--- src/rtl/mar_burst.sv ---
// mar_burst -- memory address register with burst sequencing.
//
// Holds the memory address for the 8-bit CPU model. In IDLE the address can
// be loaded from the PC or the data bus, or incremented in place. A start
// request runs a req/ack handshake with memory and steps the address through
// a burst of burst_len+1 beats.
//
// Optional feature: define MAR_TIMEOUT_EN to abort a burst when memory does
// not acknowledge within TIMEOUT consecutive cycles. Without it, err is tied
// low and ACCESS waits indefinitely.
//
// Ports:
//   clk        rising-edge clock
//   rst        asynchronous active-low reset
//   ld_pc      load addr from pc_in
//   ld_bus     load addr from bus_in (wins over ld_pc and inc)
//   inc        increment addr modulo 2^AW
//   pc_in      address from the PC
//   bus_in     address from the data bus (truncated or zero-extended to AW)
//   start      begin a burst at the current (or same-cycle loaded) address
//   burst_len  beats minus one, sampled with start
//   mem_ack    memory accepted the current beat
//   addr       registered address to memory
//   mem_req    registered access request
//   busy       high whenever the sequencer is not IDLE
//   done       one-cycle pulse after the final beat
//   wrap       one-cycle pulse after addr wraps from all-ones to zero
//   err        one-cycle pulse on timeout abort (always 0 without the macro)

module mar_burst #(
    parameter int AW      = 6,
    parameter int DW      = 8,
    parameter int BLW     = 3,
    parameter int TIMEOUT = 15
) (
    input  logic           clk,
    input  logic           rst,
    input  logic           ld_pc,
    input  logic           ld_bus,
    input  logic           inc,
    input  logic [AW-1:0]  pc_in,
    input  logic [DW-1:0]  bus_in,
    input  logic           start,
    input  logic [BLW-1:0] burst_len,
    input  logic           mem_ack,
    output logic [AW-1:0]  addr,
    output logic           mem_req,
    output logic           busy,
    output logic           done,
    output logic           wrap,
    output logic           err
);

    typedef enum logic [1:0] {
        IDLE   = 2'd0,
        ACCESS = 2'd1,
        DONE   = 2'd2
    } state_t;

    localparam logic [AW-1:0] ADDR_MAX = {AW{1'b1}};
    localparam logic [AW-1:0] ADDR_ONE = AW'(1);

    state_t         state_q, state_d;
    logic [AW-1:0]  addr_q, addr_d;
    logic [BLW-1:0] rem_q, rem_d;
    logic           mem_req_q, mem_req_d;
    logic           done_q, done_d;
    logic           wrap_q, wrap_d;
    logic [AW-1:0]  bus_addr;

`ifdef MAR_TIMEOUT_EN
    localparam int              WW        = $clog2(TIMEOUT + 1);
    localparam logic [WW-1:0]   WAIT_LAST = WW'(TIMEOUT - 1);
    logic [WW-1:0] wait_q, wait_d;
    logic          err_q, err_d;
`endif

    // A wide bus keeps only its low AW bits; a narrow bus is zero-extended.
    if (DW >= AW) begin : g_bus_trunc
        assign bus_addr = bus_in[AW-1:0];
    end else begin : g_bus_ext
        assign bus_addr = {{(AW-DW){1'b0}}, bus_in};
    end

    // Next-state logic. Loads and inc are only honoured in IDLE; a load in
    // the same cycle as start still applies, so the burst begins at it.
    always_comb begin
        state_d   = state_q;
        addr_d    = addr_q;
        rem_d     = rem_q;
        mem_req_d = mem_req_q;
        done_d    = 1'b0;
        wrap_d    = 1'b0;
`ifdef MAR_TIMEOUT_EN
        wait_d    = wait_q;
        err_d     = 1'b0;
`endif
        case (state_q)
            IDLE: begin
                mem_req_d = 1'b0;
                if (ld_bus) begin
                    addr_d = bus_addr;
                end else if (ld_pc) begin
                    addr_d = pc_in;
                end else if (inc) begin
                    addr_d = addr_q + ADDR_ONE;
                    wrap_d = (addr_q == ADDR_MAX);
                end
                if (start) begin
                    state_d   = ACCESS;
                    rem_d     = burst_len;
                    mem_req_d = 1'b1;
`ifdef MAR_TIMEOUT_EN
                    wait_d    = '0;
`endif
                end
            end
            ACCESS: begin
                if (mem_ack) begin
`ifdef MAR_TIMEOUT_EN
                    wait_d = '0;
`endif
                    if (rem_q != '0) begin
                        addr_d = addr_q + ADDR_ONE;
                        wrap_d = (addr_q == ADDR_MAX);
                        rem_d  = rem_q - 1'b1;
                    end else begin
                        // Last beat: addr stays on the final beat's address.
                        state_d   = DONE;
                        mem_req_d = 1'b0;
                        done_d    = 1'b1;
                    end
                end
`ifdef MAR_TIMEOUT_EN
                // wait_q counts unacked cycles already seen; this edge closes
                // the TIMEOUT-th one, so the burst is abandoned here.
                else if (wait_q == WAIT_LAST) begin
                    state_d   = IDLE;
                    mem_req_d = 1'b0;
                    err_d     = 1'b1;
                    rem_d     = '0;
                end else begin
                    wait_d = wait_q + 1'b1;
                end
`endif
            end
            DONE: begin
                state_d   = IDLE;
                mem_req_d = 1'b0;
            end
            default: begin
                state_d   = IDLE;
                mem_req_d = 1'b0;
            end
        endcase
    end

    // State and output registers; reset clears everything immediately.
    always_ff @(posedge clk or negedge rst) begin
        if (!rst) begin
            state_q   <= IDLE;
            addr_q    <= '0;
            rem_q     <= '0;
            mem_req_q <= 1'b0;
            done_q    <= 1'b0;
            wrap_q    <= 1'b0;
`ifdef MAR_TIMEOUT_EN
            wait_q    <= '0;
            err_q     <= 1'b0;
`endif
        end else begin
            state_q   <= state_d;
            addr_q    <= addr_d;
            rem_q     <= rem_d;
            mem_req_q <= mem_req_d;
            done_q    <= done_d;
            wrap_q    <= wrap_d;
`ifdef MAR_TIMEOUT_EN
            wait_q    <= wait_d;
            err_q     <= err_d;
`endif
        end
    end

    assign addr    = addr_q;
    assign mem_req = mem_req_q;
    assign busy    = (state_q != IDLE);
    assign done    = done_q;
    assign wrap    = wrap_q;
`ifdef MAR_TIMEOUT_EN
    assign err     = err_q;
`else
    assign err     = 1'b0;
`endif

endmodule

--- config.mk ---
export PLATFORM = asap7
export DESIGN_NAME = mar_burst
export DESIGN_NICKNAME = d
export VERILOG_FILES = /design/src/rtl/mar_burst.sv
export SDC_FILE = /design/constraint.sdc
export NUM_CORES = 1
export LEC_CHECK = 0
export BUFFER_PORTS_ARGS = -buffer_cell BUFx2_ASAP7_75t_R
export CORE_MARGIN = 3
export CORE_UTILIZATION = 46
export CORNER = TC
export DETAILED_ROUTE_END_ITERATION = 8
export HOLD_SLACK_MARGIN = 2.0
export MAX_ROUTING_LAYER = M5
export PLACE_DENSITY = 0.77
export SYNTH_ARGS = -nofsm -noshare
export SYNTH_HDL_FRONTEND = slang
export SYNTH_SLANG_ARGS = --single-unit
--- constraint.sdc ---
# times in ps, capacitances in fF
create_clock -name clk -period 240 [get_ports clk]
set_clock_uncertainty 5 [all_clocks]
set_input_delay 12 -clock clk [delete_from_list [all_inputs] [get_ports clk]]
set_output_delay 12 -clock clk [all_outputs]
set_load 0.5 [all_outputs]
==> results of run 1 <==
-- registers in the layout, indices dropped and copies added (netlist names) --
register,cells
addr,6
rem_q,3
state_q,2
done,1
mem_req,1
wrap,1
-- how the worst max path moves through the flow --
stage / cells after the start / end / slack [ps]
finish: 5 / rem_q[2] / 9
global placement: 4 / addr[0] / 5
global route: 5 / rem_q[2] / 2
detailed placement: 4 / addr[0] / 3
floorplan: 5 / addr[0] / -5
CTS: 4 / addr[0] / 2
-- cells by family after synthesis --
logic type / count (synthesis) / share of synthesized area, %
flops: 14 / 35.62
simple gates: 34 / 21.14
buf+inv: 29 / 11.74
other cells: 2 / 0.5871
compound gates: 37 / 30.92
-- per-stage QoR --
step | power, mW | area [µm²] | hold WS, ps | worst slack, ps
after global routing | 0.4365 | 20.03 | 3.430 | 2.486
after floorplan | 0.2931 | 15.47 | -14.16 | -4.813
after CTS | 0.4158 | 19.92 | 2.935 | 2.401
after detailed placement | 0.3653 | 19.16 | 15.19 | 3.383
final | 0.4176 | 20.03 | 3.926 | 8.899
after global placement | 0.3610 | 19.16 | 14.70 | 5.113
-- metal layers --
layer | track usage [%] | vias to the layer above | routed length, µm
M1 | - | 498 | -
M3 | 6.539 | 74 | 175
M4 | 1.774 | 27 | 40
M7 | - | - | 0
M5 | 2.611 | 0 | 47
M2 | 5.453 | 658 | 107
M6 | - | 0 | 0
-- area by class of cell --
type / count / area (µm²) / area share, %
clock buffer: 4 / 0.3937 / 1.965
inverter: 21 / 0.9331 / 4.658
sequential: 14 / 5.307 / 26.49
tie: 15 / 0.6561 / 3.275
multi-input combinational: 71 / 7.786 / 38.86
tap: 40 / 1.166 / 5.822
timing repair buffer: 48 / 3.791 / 18.92
-- power breakdown --
| group | switching, mW | internal, mW |
|---|---|---|
| Sequential | 0.0201 | 0.103 |
| Combinational | 0.117 | 0.128 |
| Clock | 0.0222 | 0.0267 |
-- repair_timing --
action | CTS | global route
hold buffers | 5 | 0
setup endpoints to repair | 0 | 7
setup buffers | 0 | 1
hold endpoints to repair | 18 | 0
resized for setup | 0 | 2
-- layout by cell type, fill, tap and decap left out, drive strengths merged, types with 2 or more instances in the layout --
master,n
INV,21
OR2,2
AO22,13
AO21,5
BUF,52
AND3,2
NOR2,6
NAND2,15
OAI21,6
TIEHI,14
AO32,5
OA21,3
OR4,5
AND2,2
DFFASRHQN,14
-- tightest hold or removal path, delay by kind of cell --
family	cells	cell delay [ps]
AOI/OAI and AO/OA	2	23
buffers and inverters	2	33
==> metrics, run 1 <==
status finished, final reports clean; overall routing resource usage roughly 4.3%; total negative slack 0 ps; Arr. time, crit path about 250 ps; family with the most delay on the worst path flip-flops; number of distinct standard cells referenced by the synthesized netlist 29; reg2reg start state_q[0]; Non-Filler Instances 213; leading cell types by total area after synthesis DFFASRHQNx1_ASAP7_75t_R (36%), NAND2x1_ASAP7_75t_R (8.2%), AO22x1_ASAP7_75t_R (7.0%), INVx1_ASAP7_75t_R (5.9%), AO22x2_ASAP7_75t_R (4.9%); RSZ-0062 raised after global routing false; Synthesis Warnings 1; series of cell instances along the critical path INVx1 -> BUFx3 -> AO21x1 -> AO221x2 -> OA21x2; IR Drop Worst-Case VDD ~0.013 V; actual transition at the worst max-transition pin between 50 and 60 ps; Critical Path Source Type flip-flop; number of hold violations in the final report 0; Critical path buffers and inverters 2; power density over cell area approximately 21000 nW/µm²; netlist area before placement between 10 and 15 µm²; Critical Path Sink Type flip-flop; critical path class flip-flop to flip-flop; drt via density approximately 5.9; global-route wire length before repair 579 µm; worst reg2reg path depth 5; end of the worst hold path rem_q[0]; number of design rule violations left after detail routing 0; max-slew violation count 0; fraction of synthesized cell area taken by the top area cell type a little over a third; Syn Area/Cell approximately 0.13 µm²; Seq/Total Area, Yosys between 30% and 40%; effective utilization at floorplan between 40% and 50%; die width approximately 12 µm; share of layout cells above drive strength 1 a little over two fifths; CTS HTree Levels 1; Min-Delay Path Depth 4; clock latency on the worst-skew pair roughly 42 ps; nets@finish between 150 and 200; number of input and output port buffers inserted 31; die area 136.7 µm²; Largest stage delay, worst path between 70 and 80 ps; I/O pin count 35; maximum number of pins on one net before global-route repair 15; share of the clock period used by the worst path after layout between 90% and 100%; post-route ant nets 0; cell type with the highest aggregate area in the netlist DFFASRHQNx1_ASAP7_75t_R; CP Launch Point state_q[0]; CTS tree built; final core utilization between 60% and 70%; highest clock rate 4.327 GHz; shortest period the worst path allows roughly 230 ps; clock root cell BUFx2_ASAP7_75t_R; Post-Place Cells 203; Async S/R FF share, synth 100.0%; CTS clk-pin slew, worst paths approximately 25 ps; leading cell type by number of instances after synthesis INVx1_ASAP7_75t_R; DR WL/cell roughly 1.7 µm; die outline height between 10 and 15 µm; Leak 13.74 nW; Setup-failing EPs final 0; count of fill cells added during filler insertion about 170; floorplan row count 20; min-delay worst type input pin to flip-flop; Crit path required time between 200 and 300 ps; growth of design area from synthesis to finish 34.44%; vias in the first global route roughly 1200; gr ovfl total 0; DRT Pass-1 Iters 3; total of flip-flops plus latches after synthesis 14; number of instances in the synthesized netlist 116; Hold Startpoint burst_len[0]; buffer depth of the longest clock path 2; flop-to-flop setup slack 9 ps; CTS buffer count 3; total via count after detailed routing around 1300; final weighted congestion of routability-driven global placement 0.5150; detailed placement HPWL slightly above 300 µm; Top FF cell, synth DFFASRHQNx1_ASAP7_75t_R; number of maximum-capacitance violations 0; core region area 30.33 µm²; maximum fanout encountered on the critical timing path 5; initial detailed-routing violation count 28; Diodes inserted 0; Slowest-stage cell, CP DFFASRHQNx1_ASAP7_75t_R; sink count of the clock tree 14; relative max-transition margin just over 80%; top post-synthesis cells by count INVx1_ASAP7_75t_R (20), DFFASRHQNx1_ASAP7_75t_R (14), NAND2x1_ASAP7_75t_R (14); Total Routed Length around 370 µm; Worst R2R End rem_q[2]
No activity file was read; power rests on OpenSTA's default activity.
==> run 2, diff against run 1 <==
- PLACE_DENSITY: 0.77 -> 0.76
==> metrics, run 2 (same netlist as run 1, synthesis figures left out) <==
CTS HTree Levels 1 (unchanged); die area 136.7 µm² (unchanged); final core utilization 66.01% (about the same); die width 11.69 µm (unchanged); actual transition at the worst max-transition pin 62.42 ps (+2.580 ps); number of maximum-capacitance violations 0 (unchanged); vias in the first global route 1242 (+0.32%); count of fill cells added during filler insertion 191 (+14%); global-route wire length before repair 581 µm (+0.35%); maximum number of pins on one net before global-route repair 15 (unchanged); floorplan row count 20 (unchanged); Critical Path Sink Type flip-flop; nets@finish 198 (unchanged); clock root cell BUFx2_ASAP7_75t_R; number of input and output port buffers inserted 31 (unchanged); RSZ-0062 raised after global routing false; die outline height 11.69 µm (unchanged); growth of design area from synthesis to finish 34.34% (about the same); Hold Startpoint burst_len[0]; DRT Pass-1 Iters 2 (-1); sink count of the clock tree 14 (unchanged); Total Routed Length 362 µm (-2.2%); I/O pin count 35 (unchanged); Diodes inserted 0 (unchanged); Leak 13.75 nW (about the same); status finished, final reports clean; DR WL/cell 1.700 µm (-2.2%); end of the worst hold path rem_q[0]; Fin Hold WS 3.567 ps (-0.3587 ps); Setup-failing EPs final 0 (unchanged); critical path class flip-flop to flip-flop; relative max-transition margin 80.49% (-0.81 points); CTS clk-pin slew, worst paths 25 ps (about the same); core region area 30.33 µm² (unchanged); buffer depth of the longest clock path 2 (unchanged); detailed placement HPWL 313.8 µm (+1.1%); leading cell type in the layout, fill and taps excluded BUFx2_ASAP7_75t_R; flip-flop count of the largest register, all copies and words added 6 (unchanged); reg2reg start rem_q[2]; initial detailed-routing violation count 39 (+39%); clock latency on the worst-skew pair 43 ps (about the same); power density over cell area 20740 nW/µm² (-0.49%); flop-to-flop setup slack 5 ps (-4 ps); maximum fanout encountered on the critical timing path 8 (+3); Post-Place Cells 204 (+0.49%); Non-Filler Instances 213 (unchanged); Arr. time, crit path 255 ps (about the same); total via count after detailed routing 1261 (+0.32%); Critical Path Source Type flip-flop; shortest period the worst path allows 234.7 ps (+3.617 ps); share of the clock period used by the worst path after layout 97.80% (+1.5 points); number of design rule violations left after detail routing 0 (unchanged); CTS tree built; commonest cells after routing, fill and taps aside BUFx2_ASAP7_75t_R (39), INVx1_ASAP7_75t_R (20), NAND2x1_ASAP7_75t_R (14), DFFASRHQNx1_ASAP7_75t_R (14), TIEHIx1_ASAP7_75t_R (14); Worst R2R End addr[0]; final weighted congestion of routability-driven global placement 0.5385 (+4.6%); post-route ant nets 0 (unchanged); effective utilization at floorplan 49.14% (unchanged); share of layout cells above drive strength 1 41.04% (-0.58 points); CTS buffer count 3 (unchanged); IR Drop Worst-Case VDD 0.01232 V (-7.1%); min-delay worst type input pin to flip-flop; max-slew violation count 0 (unchanged); overall routing resource usage 4.295% (-0.027 points); number of hold violations in the final report 0 (unchanged); worst reg2reg path depth 5 (unchanged); drt via density 5.920 (+0.32%); gr ovfl total 0 (unchanged); Crit path required time 261 ps (-3 ps); highest clock rate 4.260 GHz (-1.5%); Min-Delay Path Depth 4 (unchanged)
==> run 2: per-stage QoR <==
stage	worst slack, ps	setup TNS (ps)	cell area, µm²	power [mW]
floorplan	-4.813	-4.813	15.47	0.2931
global placement	6.984	0	19.25	0.3624
detailed placement	3.806	0	19.25	0.3684
CTS	4.913	0	20.00	0.4177
global route	0.8600	0	20.02	0.4343
finish	5.282	0	20.02	0.4152
==> run 2: repair_timing <==
item	4_1_cts	5_1_grt
setup endpoints to repair	0	5
hold buffers	5	0
setup buffers	0	0
hold endpoints to repair	18	0
resized for setup	0	1
==> run 2: area by class of cell <==
cell class,count,area [µm²],area share (%)
sequential,14,5.307,26.51
clock buffer,4,0.3937,1.967
inverter,21,0.9331,4.661
timing repair buffer,48,3.791,18.94
tie,15,0.6561,3.278
tap,40,1.166,5.827
multi-input combinational,71,7.771,38.82
==> run 2: worst max path at each step <==
stage               startpoint  slack, ps  cells past startpoint  endpoint
floorplan             rem_q[0]         -5                      5   addr[0]
global placement      rem_q[2]          7                      5   addr[0]
detailed placement    rem_q[2]          4                      5   addr[0]
CTS                   rem_q[2]          5                      5   addr[0]
global route        state_q[0]        0.9                      4   addr[5]
finish                rem_q[2]          5                      5   addr[0]
==> run 2: per-layer routing <==
| metal | routed length (µm) | global-route usage, % | vias to the layer above |
|---|---|---|---|
| M5 | 49 | 2.611 | 0 |
| M1 | - | - | 498 |
| M2 | 117 | 5.879 | 662 |
| M4 | 38 | 1.862 | 26 |
| M7 | 0 | - | - |
| M3 | 157 | 6.013 | 75 |
| M6 | 0 | - | 0 |
==> run 2: power by group <==
part           internal, mW  total, mW  switching (mW)
combinational         0.127      0.244           0.117
clock                0.0267     0.0489          0.0222
sequential            0.103      0.123          0.0198
==> run 2: critical path, cell delays in order, from the launching register on <==
cell and delay (ps):
DFFASRHQNx1_ASAP7_75t_R 68, AND3x2_ASAP7_75t_R 28, OR4x1_ASAP7_75t_R 42, BUFx6f_ASAP7_75t_R 25, AO222x2_ASAP7_75t_R 41, OAI21x1_ASAP7_75t_R 9
==> run 3, diff against run 2 <==
- CORE_UTILIZATION: 46 -> 35
- PLACE_DENSITY: 0.76 -> default
==> metrics, run 3 (same netlist as run 1, synthesis figures left out) <==
design area 20.15 µm² (+0.66%); multi-input logic area 7.786 µm² (+0.19%); dpl cell area 19.36 µm² (+0.61%); critical path class flip-flop to flip-flop; shortest period the worst path allows 229.5 ps (-5.173 ps); die area 156.9 µm² (+15%); CTS tree built; count of fill cells added during filler insertion 239 (+25%); Post-Place Cells 210 (+2.9%); Total Routed Length 382 µm (+5.5%); Diodes inserted 0 (unchanged); Critical Path Sink Type flip-flop; max-slew violation count 0 (unchanged); reg2reg start rem_q[2]; share of the clock period used by the worst path after layout 95.64% (-2.2 points); post-route ant nets 0 (unchanged); vias in the first global route 1214 (-2.3%); register area 5.307 µm² (unchanged); I/O pin count 35 (unchanged); RSZ-0062 raised after global routing false; M3 Use GR 6.098% (+0.085 points); maximum number of pins on one net before global-route repair 15 (unchanged); final weighted congestion of routability-driven global placement 0.5457 (+1.3%); effective utilization at floorplan 37.03% (-12 points); total via count after detailed routing 1278 (+1.3%); die outline height 12.52 µm (+7.1%); end of the worst hold path rem_q[0]; power density over cell area 19930 nW/µm² (-3.9%); final core utilization 50.07% (-16 points); Largest stage delay, worst path 65 ps (-3 ps); growth of design area from synthesis to finish 35.22%; Arr. time, crit path 249 ps (-7 ps); clock latency on the worst-skew pair 41 ps (-2 ps); overall routing resource usage 3.902% (-0.39 points); DR WL/cell 1.736 µm (+2.2%); Worst R2R End wrap; highest clock rate 4.356 GHz (+2.3%); Min-Delay Path Depth 4 (unchanged); Slowest-stage cell, CP DFFASRHQNx1_ASAP7_75t_R; flip-flop count of the largest register, all copies and words added 6 (unchanged); buffer depth of the longest clock path 2 (unchanged); M4 Track Usage GR 2.537% (+0.68 points); detailed placement HPWL 324.2 µm (+3.3%); number of design rule violations left after detail routing 0 (unchanged); flop-to-flop setup slack 10 ps (+5 ps); CTS HTree Levels 1 (unchanged); Non-Filler Instances 220 (+3.3%); actual transition at the worst max-transition pin 64.26 ps (+1.839 ps); number of input and output port buffers inserted 31 (unchanged); Setup-failing EPs final 0 (unchanged); number of maximum-capacitance violations 0 (unchanged); DRT Pass-1 Iters 2 (unchanged); relative max-transition margin 79.92% (-0.57 points); sink count of the clock tree 14 (unchanged); global-route wire length before repair 587 µm (+1.0%); number of hold violations in the final report 0 (unchanged); share of layout cells above drive strength 1 41.95% (+0.91 points); die width 12.52 µm (+7.1%); core region area 40.24 µm² (+33%); initial detailed-routing violation count 32 (-18%); floorplan row count 23 (+15%); min-delay worst type input pin to flip-flop; Leak 13.74 nW (-0.11%); nets@finish 200 (+1.0%); status finished, final reports clean; commonest cells after routing, fill and taps aside BUFx2_ASAP7_75t_R (39), INVx1_ASAP7_75t_R (20), NAND2x1_ASAP7_75t_R (14), DFFASRHQNx1_ASAP7_75t_R (14), TIEHIx1_ASAP7_75t_R (14); gr ovfl total 0 (unchanged); maximum fanout encountered on the critical timing path 13 (+5); leading cell type in the layout, fill and taps excluded BUFx2_ASAP7_75t_R; Crit path required time 259 ps (about the same); GR peak layer M3; IR Drop Worst-Case VDD 0.005150 V (-58%); CTS buffer count 3 (unchanged); Critical Path Source Type flip-flop; clock root cell BUFx2_ASAP7_75t_R; CP Launch Point rem_q[2]; Hold Startpoint burst_len[0]; series of cell instances along the critical path AND3x2 -> OR4x1 -> BUFx6f -> NAND2x1 -> AND4x2; global-route track usage on M2 4.959% (-0.92 points); worst reg2reg path depth 5 (unchanged); CTS clk-pin slew, worst paths 24 ps (about the same); drt via density 5.809 (-1.9%)
## run 3: cell types whose count changed in the layout (fill, tap and decap cells not counted), sizes merged
| cell | delta |
|---|---|
| BUF | +1 |
## run 3: how the worst max path moves through the flow
stage | slack, ps | endpoint | depth (start not counted)
2_1_floorplan | -5 | addr[0] | 5
3_3_place_gp | 5 | addr[0] | 5
3_5_place_dp | 0.6 | addr[0] | 5
4_1_cts | 1 | addr[0] | 5
5_1_grt | 3 | wrap | 5
6_report | 10 | wrap | 5
## run 3: metrics by stage
stage,total power [mW],setup TNS (ps),setup slack [ps],hold slack [ps]
after floorplan,0.2931,-4.813,-4.813,-14.16
after global placement,0.3637,0,4.896,15.93
after detailed placement,0.3685,0,0.6479,15.99
after CTS,0.4029,0,1.478,3.845
after global routing,0.4226,0,3.027,5.295
final,0.4016,0,10.45,4.543
## run 3: timing repair
action	in CTS	in global routing
setup buffers	0	2
endpoints found under the hold margin	18	0
gates resized for setup	0	2
hold buffers	5	0
setup endpoints to repair	0	7
## run 3: area by class of cell
class | count | area share (%)
Multi-Input combinational cell | 71 | 38.64
Sequential cell | 14 | 26.34
Timing Repair Buffer | 50 | 19.39
Tap cell | 46 | 6.657
Inverter | 21 | 4.631
Tie cell | 15 | 3.256
Clock buffer | 3 | 1.085
## run 3: power by group
part	internal (mW)	total, mW	switching (mW)
sequential	0.103	0.124	0.0208
clock	0.0130	0.0333	0.0203
combinational	0.128	0.245	0.116
total	0.244	0.402	0.157
## run 3: critical path, delay by kind of cell, from the launching register on
family | cells | cell delay, ps
buffers and inverters | 1 | 25
DFF | 1 | 65
and+or+nand+nor | 4 | 115
## run 3: routing by layer
metal | up-vias | wire (µm)
M1 | 501 | -
M2 | 700 | 118
M3 | 60 | 186
M4 | 17 | 61
M5 | 0 | 15
M6 | 0 | 0
M7 | - | 0
